[src/rtl/mod_exp_seq.sv]
// mod_exp_seq: res = a^e mod n through one shared Montgomery multiplier (req/ack), LSB-first square-and-multiply.
// Stalls on mm_ack indefinitely, ignores start while busy; define MOD_EXP_SEQ_PERF_EN to add perf_cycles/perf_ops counters.
module mod_exp_seq #(
    parameter int LEN = 256,
    parameter int EW  = 32
) (
    input  logic           clk,
    input  logic           rst,
    input  logic           start,
    input  logic [LEN-1:0] a,
    input  logic [EW-1:0]  e,
    input  logic [LEN-1:0] r2_mod_n,
    output logic           busy,
    output logic           done,
    output logic [LEN-1:0] res,
    output logic           mm_req,
    output logic [LEN-1:0] mm_a,
    output logic [LEN-1:0] mm_b,
    input  logic           mm_ack,
    input  logic [LEN-1:0] mm_res
`ifdef MOD_EXP_SEQ_PERF_EN
    ,
    output logic [31:0]    perf_cycles,
    output logic [15:0]    perf_ops
`endif
);

    localparam int IW = (EW > 1) ? $clog2(EW) : 1;
    localparam logic [LEN-1:0] ONE = {{(LEN-1){1'b0}}, 1'b1};

    typedef enum logic [2:0] {
        S_IDLE, S_TO_MONT, S_INIT, S_BIT, S_MUL, S_SQR, S_FROM_MONT, S_DONE
    } state_t;

    state_t         state, state_next;
    logic [LEN-1:0] base, acc;
    logic [EW-1:0]  ereg;
    logic [IW-1:0]  idx, top;
    logic           accept, op_state, op_done;
    logic [LEN-1:0] op_a, op_b;

    function automatic logic [IW-1:0] msb_index(input logic [EW-1:0] v);
        msb_index = '0;
        for (int k = 0; k < EW; k++)
            if (v[k]) msb_index = IW'(k);
    endfunction

    // An ack only counts while our own request is outstanding.
    assign op_done = mm_req && mm_ack;
    assign busy    = (state != S_IDLE) && (state != S_DONE);
    assign done    = (state == S_DONE);

    always_ff @(posedge clk or posedge rst) begin
        if (rst) state <= S_IDLE;
        else     state <= state_next;
    end

    always_comb begin
        state_next = state;
        accept     = 1'b0;
        op_state   = 1'b0;
        op_a       = '0;
        op_b       = '0;
        case (state)
            S_IDLE: begin
                if (start) begin
                    accept     = 1'b1;
                    state_next = S_TO_MONT;
                end
            end
            S_TO_MONT: begin
                op_state = 1'b1;
                op_a     = base;
                op_b     = r2_mod_n;
                if (op_done) state_next = S_INIT;
            end
            S_INIT: begin
                op_state = 1'b1;
                op_a     = r2_mod_n;
                op_b     = ONE;
                if (op_done) state_next = (ereg == '0) ? S_FROM_MONT : S_BIT;
            end
            S_BIT: begin
                state_next = ereg[idx] ? S_MUL : S_SQR;
            end
            S_MUL: begin
                op_state = 1'b1;
                op_a     = acc;
                op_b     = base;
                if (op_done) state_next = (idx == top) ? S_FROM_MONT : S_SQR;
            end
            S_SQR: begin
                op_state = 1'b1;
                op_a     = base;
                op_b     = base;
                if (op_done) state_next = S_BIT;
            end
            S_FROM_MONT: begin
                op_state = 1'b1;
                op_a     = acc;
                op_b     = ONE;
                if (op_done) state_next = S_DONE;
            end
            S_DONE: begin
                state_next = S_IDLE;
            end
            default: begin
                state_next = S_IDLE;
            end
        endcase
    end

    // Request goes up one cycle after entering an op state, so every op is preceded by an idle cycle.
    always_ff @(posedge clk or posedge rst) begin
        if (rst) begin
            base   <= '0;
            acc    <= '0;
            ereg   <= '0;
            idx    <= '0;
            top    <= '0;
            res    <= '0;
            mm_req <= 1'b0;
            mm_a   <= '0;
            mm_b   <= '0;
        end else begin
            if (accept) begin
                base <= a;
                ereg <= e;
                top  <= msb_index(e);
                idx  <= '0;
            end
            if (op_state && !mm_req) begin
                mm_req <= 1'b1;
                mm_a   <= op_a;
                mm_b   <= op_b;
            end
            if (op_done) begin
                mm_req <= 1'b0;
                case (state)
                    S_TO_MONT, S_SQR: base <= mm_res;
                    S_INIT, S_MUL:    acc  <= mm_res;
                    S_FROM_MONT:      res  <= mm_res;
                    default:          ;
                endcase
                if (state == S_SQR)  idx <= idx + 1'b1;
                if (state == S_INIT) idx <= '0;
            end
        end
    end

`ifdef MOD_EXP_SEQ_PERF_EN
    always_ff @(posedge clk or posedge rst) begin
        if (rst) begin
            perf_cycles <= '0;
            perf_ops    <= '0;
        end else if (accept) begin
            perf_cycles <= '0;
            perf_ops    <= '0;
        end else begin
            if (busy && (perf_cycles != '1)) perf_cycles <= perf_cycles + 32'd1;
            if (op_done && (perf_ops != '1)) perf_ops    <= perf_ops + 16'd1;
        end
    end
`endif

endmodule

[config.mk]
export PLATFORM = asap7
export DESIGN_NAME = mod_exp_seq
export DESIGN_NICKNAME = d
export VERILOG_FILES = /design/src/rtl/mod_exp_seq.sv
export SDC_FILE = /design/constraint.sdc
export NUM_CORES = 2
export LEC_CHECK = 0
export BUFFER_PORTS_ARGS = -buffer_cell BUFx4_ASAP7_75t_R
export CORE_UTILIZATION = 35
export CORNER = BC
export DETAILED_ROUTE_END_ITERATION = 8
export GPL_ROUTABILITY_DRIVEN = 0
export PLACE_DENSITY = 0.62
export SLEW_MARGIN = 20
export SYNTH_ARGS = -nofsm -noshare
export SYNTH_HDL_FRONTEND = slang
export SYNTH_SLANG_ARGS = --single-unit
[constraint.sdc]
# times in ps, capacitances in fF
create_clock -name clk -period 2480 [get_ports clk]
set_input_delay 124 -clock clk [delete_from_list [all_inputs] [get_ports clk]]
set_output_delay 124 -clock clk [all_outputs]
set_load 2 [all_outputs]
==> results.md <==
* Outcome: finished, final reports clean
* Clk Tree Root Cell: BUFx16f_ASAP7_75t_R
* Chip height at about 54 um
* Leakage at 0.565 uW
* Share of the cycle needed by the critical path after routing at 0.221
* Classification of the worst setup path: flip-flop to flip-flop
* Remaining global-route overflow at 0
* IO Count at between 1500 and 2000
* Number of warning messages in the yosys log at 1
* Grt M4 use at 0.0861
* Overall power after layout at roughly 5200 uW
* Synthesized netlist cell count at 6227
* Critical Path Source Type: flip-flop
* Setup repair bufs after CTS at 0
* TritonCTS clock tree: done
* Clock skew at approximately 12 ps
* Share of the synthesized area in compound gates (AO/OA/AOI/OAI) at 0.296
* Vias per inst at between 8 and 9
* Launching element of the worst setup path: state[2]
* Area added between synthesis and finish at 27.1%
* Global-route usage over all layers at 0.147
* Proportion of layout cells with a drive suffix above 1 at 0.330
* Shortest clock period the worst path allows after layout at 549 ps
* Top FF cell, synth: DFFASRHQNx1_ASAP7_75t_R
* Global-route wire length before repair at 49800 um
* Combinational family with the most area after synthesis: compound AO/OA/AOI/OAI gates
* Number of clock buffers inserted by TritonCTS at 74
* Port-buffer cells at 1574
* Flop-to-flop setup slack at a little under 2000 ps
* Mapped cell area at roughly 940 um2
* Clk pwr share at 0.150
* Number of synthesized register bits at 1326
* Switching power at 1840 uW
* Slew at the pin closest to its max-slew limit at 276 ps
* Fraction of power spent switching nets at 0.357
* Die footprint at about 2900 um2
* ANT cells at 0
* Total number of vias at 78383
* Clock net sink count at 1326
* Logic pwr share at 0.530
* Utilization after layout at 0.446
* Standard cell core area at approximately 2700 um2
* Design internal power at 3330 uW
* Most common cell after layout, fill and taps aside: BUFx4_ASAP7_75t_R
* # H-tree levels at 3
* Cell area reported after detailed placement at 1140 um2
* Required time of the critical path at 2546 ps
* Source of the worst hold timing path: base[52]
* Setup violations, final at 0
* Post-route DRC at 0
* Standard-cell rows at 191
* Signal arrival time at the worst endpoint at 615 ps
* Worst-Skew Late Latency at approximately 83 ps
* Die Span X at around 54 um
* Sequential share of the synthesized area at 0.537
* Type of element capturing the critical path: flip-flop
* Hpwl dp at 26900 um
* Final nets at 9579
* Via count of the first global-routing pass at between 60000 and 70000
* Fraction of M3 tracks used by global routing at 0.266
* Post-Synthesis Mean Instance Area at 0.150 um2
* M2 demand-to-capacity share in global routing at 0.317
* Hold Buf Count CTS at 0
* Basic-gate share of the synthesized area counting and, or, nand and nor cells at 0.0617
* Number of endpoints with negative hold slack in the final report at 0
* Hold Path Class: flip-flop to flip-flop
* Achievable Freq at 1820 MHz
* Clock slew at the register clock pins of the worst setup and hold paths at between 15 and 20 ps
* Total count of max-transition violations in the final report at 0
* Setup total negative slack at 0 ps
* Initial Util at 0.351
* Reg2Reg Launch Point: state[2]
* Fraction of synthesis flops using an asynchronous set or reset pin at 1.00
* First-pass iteration count of the detailed router at 5
* Commonest cells after routing, fill and taps aside: BUFx4_ASAP7_75t_R (1574), DFFASRHQNx1_ASAP7_75t_R (1326), TIEHIx1_ASAP7_75t_R (1326)
* Final non-filler cell area at around 1200 um2
* Rel. slew slack at 0.138
* Initial DRC count at 2686
* Maximum number of pins on one net before global-route repair at 137
* Areal power density over the cells at between 4000 and 5000 nW/um2
* Clk buf depth at 3
* Count of unique library cells instantiated by Yosys at 32
* Final Routed Wirelength at ~37000 um
* Gr busiest metal: M2
* Unrepaired setup endpoints after global routing: false
* Area share of fa/ha/maj cells after synthesis at 0
* Routed Antenna Nets at 0
* Resized cells post-CTS at 0
* Worst IR Drop VDD at 1.75 mV
* Routed len/inst at 3.93 um
* Peak fanout along the critical path at 90
* Share of total power in sequential cells at 0.320
* Area share of xor/xnor cells in the synthesized design at 0.00122
* Max capacitance violation total at 0
[final timing paths]
check,endpoint,depth (start not counted)
min in group asynchronous,base[196],2
setup reg to reg,acc[34],9
setup / recovery,acc[34],9
max in group asynchronous,mm_b[62],8
hold reg to reg,base[52],1
hold / removal,base[52],1
[state kept, by name, summed over array words and instances, names as in the netlist]
register,cells
ereg,32
state,3
idx,5
mm_req,1
mm_b,256
mm_a,256
res,256
acc,256
base,256
top,5
[critical path, cell delays in order (launching register included)]
cell	delay, ps
DFFASRHQNx1_ASAP7_75t_R	77
INVx3_ASAP7_75t_R	49
BUFx16f_ASAP7_75t_R	28
AND2x4_ASAP7_75t_R	40
OAI21x1_ASAP7_75t_R	10
BUFx3_ASAP7_75t_R	34
BUFx6f_ASAP7_75t_R	34
BUFx6f_ASAP7_75t_R	55
NAND2x1_ASAP7_75t_R	33
OA21x2_ASAP7_75t_R	20
[cell usage after synthesis, drive strengths merged (7+ instances only)]
cell type  instances  area (um2)
OR2               14        1.22
OA21            1057         108
AND2              10       0.875
AO221            513        74.8
OA211             20        2.33
OAI21              9        1.05
AO32             219        25.5
NAND2            563        49.4
DFFASRHQN       1326         503
OR3               22        1.92
BUF              521        38.8
NOR2              14        1.22
XNOR2              7        1.14
AO21             237        20.7
AND3               8       0.816
OAI22             38        5.54
AND4               9       0.919
AOI21             42        4.90
AO22             256        33.6
INV             1323        57.9
[cells by family after synthesis]
logic type      after synthesis
compound gates             2397
buf+inv                    1844
flops                      1326
simple gates                652
xor+xnor                      7
other cells                   1
[metal layers]
layer	vias up	routed length [um]
M2	43670	11300
M1	24918	-
M5	49	2660
M6	21	110
M4	1500	6890
M3	8225	16000
M7	-	26
[metrics by stage]
step | hold WS, ps | cells | worst slack (ps)
floorplan | 38.1 | 7552 | 1067
global placement | 39.2 | 9255 | 1947
detailed placement | 39.5 | 9255 | 1943
CTS | 31.5 | 9386 | 1941
global route | 39.3 | 9405 | 1927
finish | 39.6 | 9405 | 1931
[power groups by stage]
stage	clock network [uW]	registers, uW	logic, uW
2_1_floorplan	0	1700	1930
3_3_place_gp	0	1670	2680
3_5_place_dp	0	1670	2700
4_1_cts	776	1660	2710
5_1_grt	799	1670	2830
6_report	776	1660	2740
[final cells by class]
cell class	count	area [um2]
repair buffers	1668	175
clock inverters	14	2.96
flip-flops and latches	1326	503
well taps	575	16.8
inverters	1323	58.0
tie cells	1326	58.0
clock buffers	117	38.7
fillers	13163	1470
multi-input cells	3056	337
No activity file was read; power rests on OpenSTA's default activity.
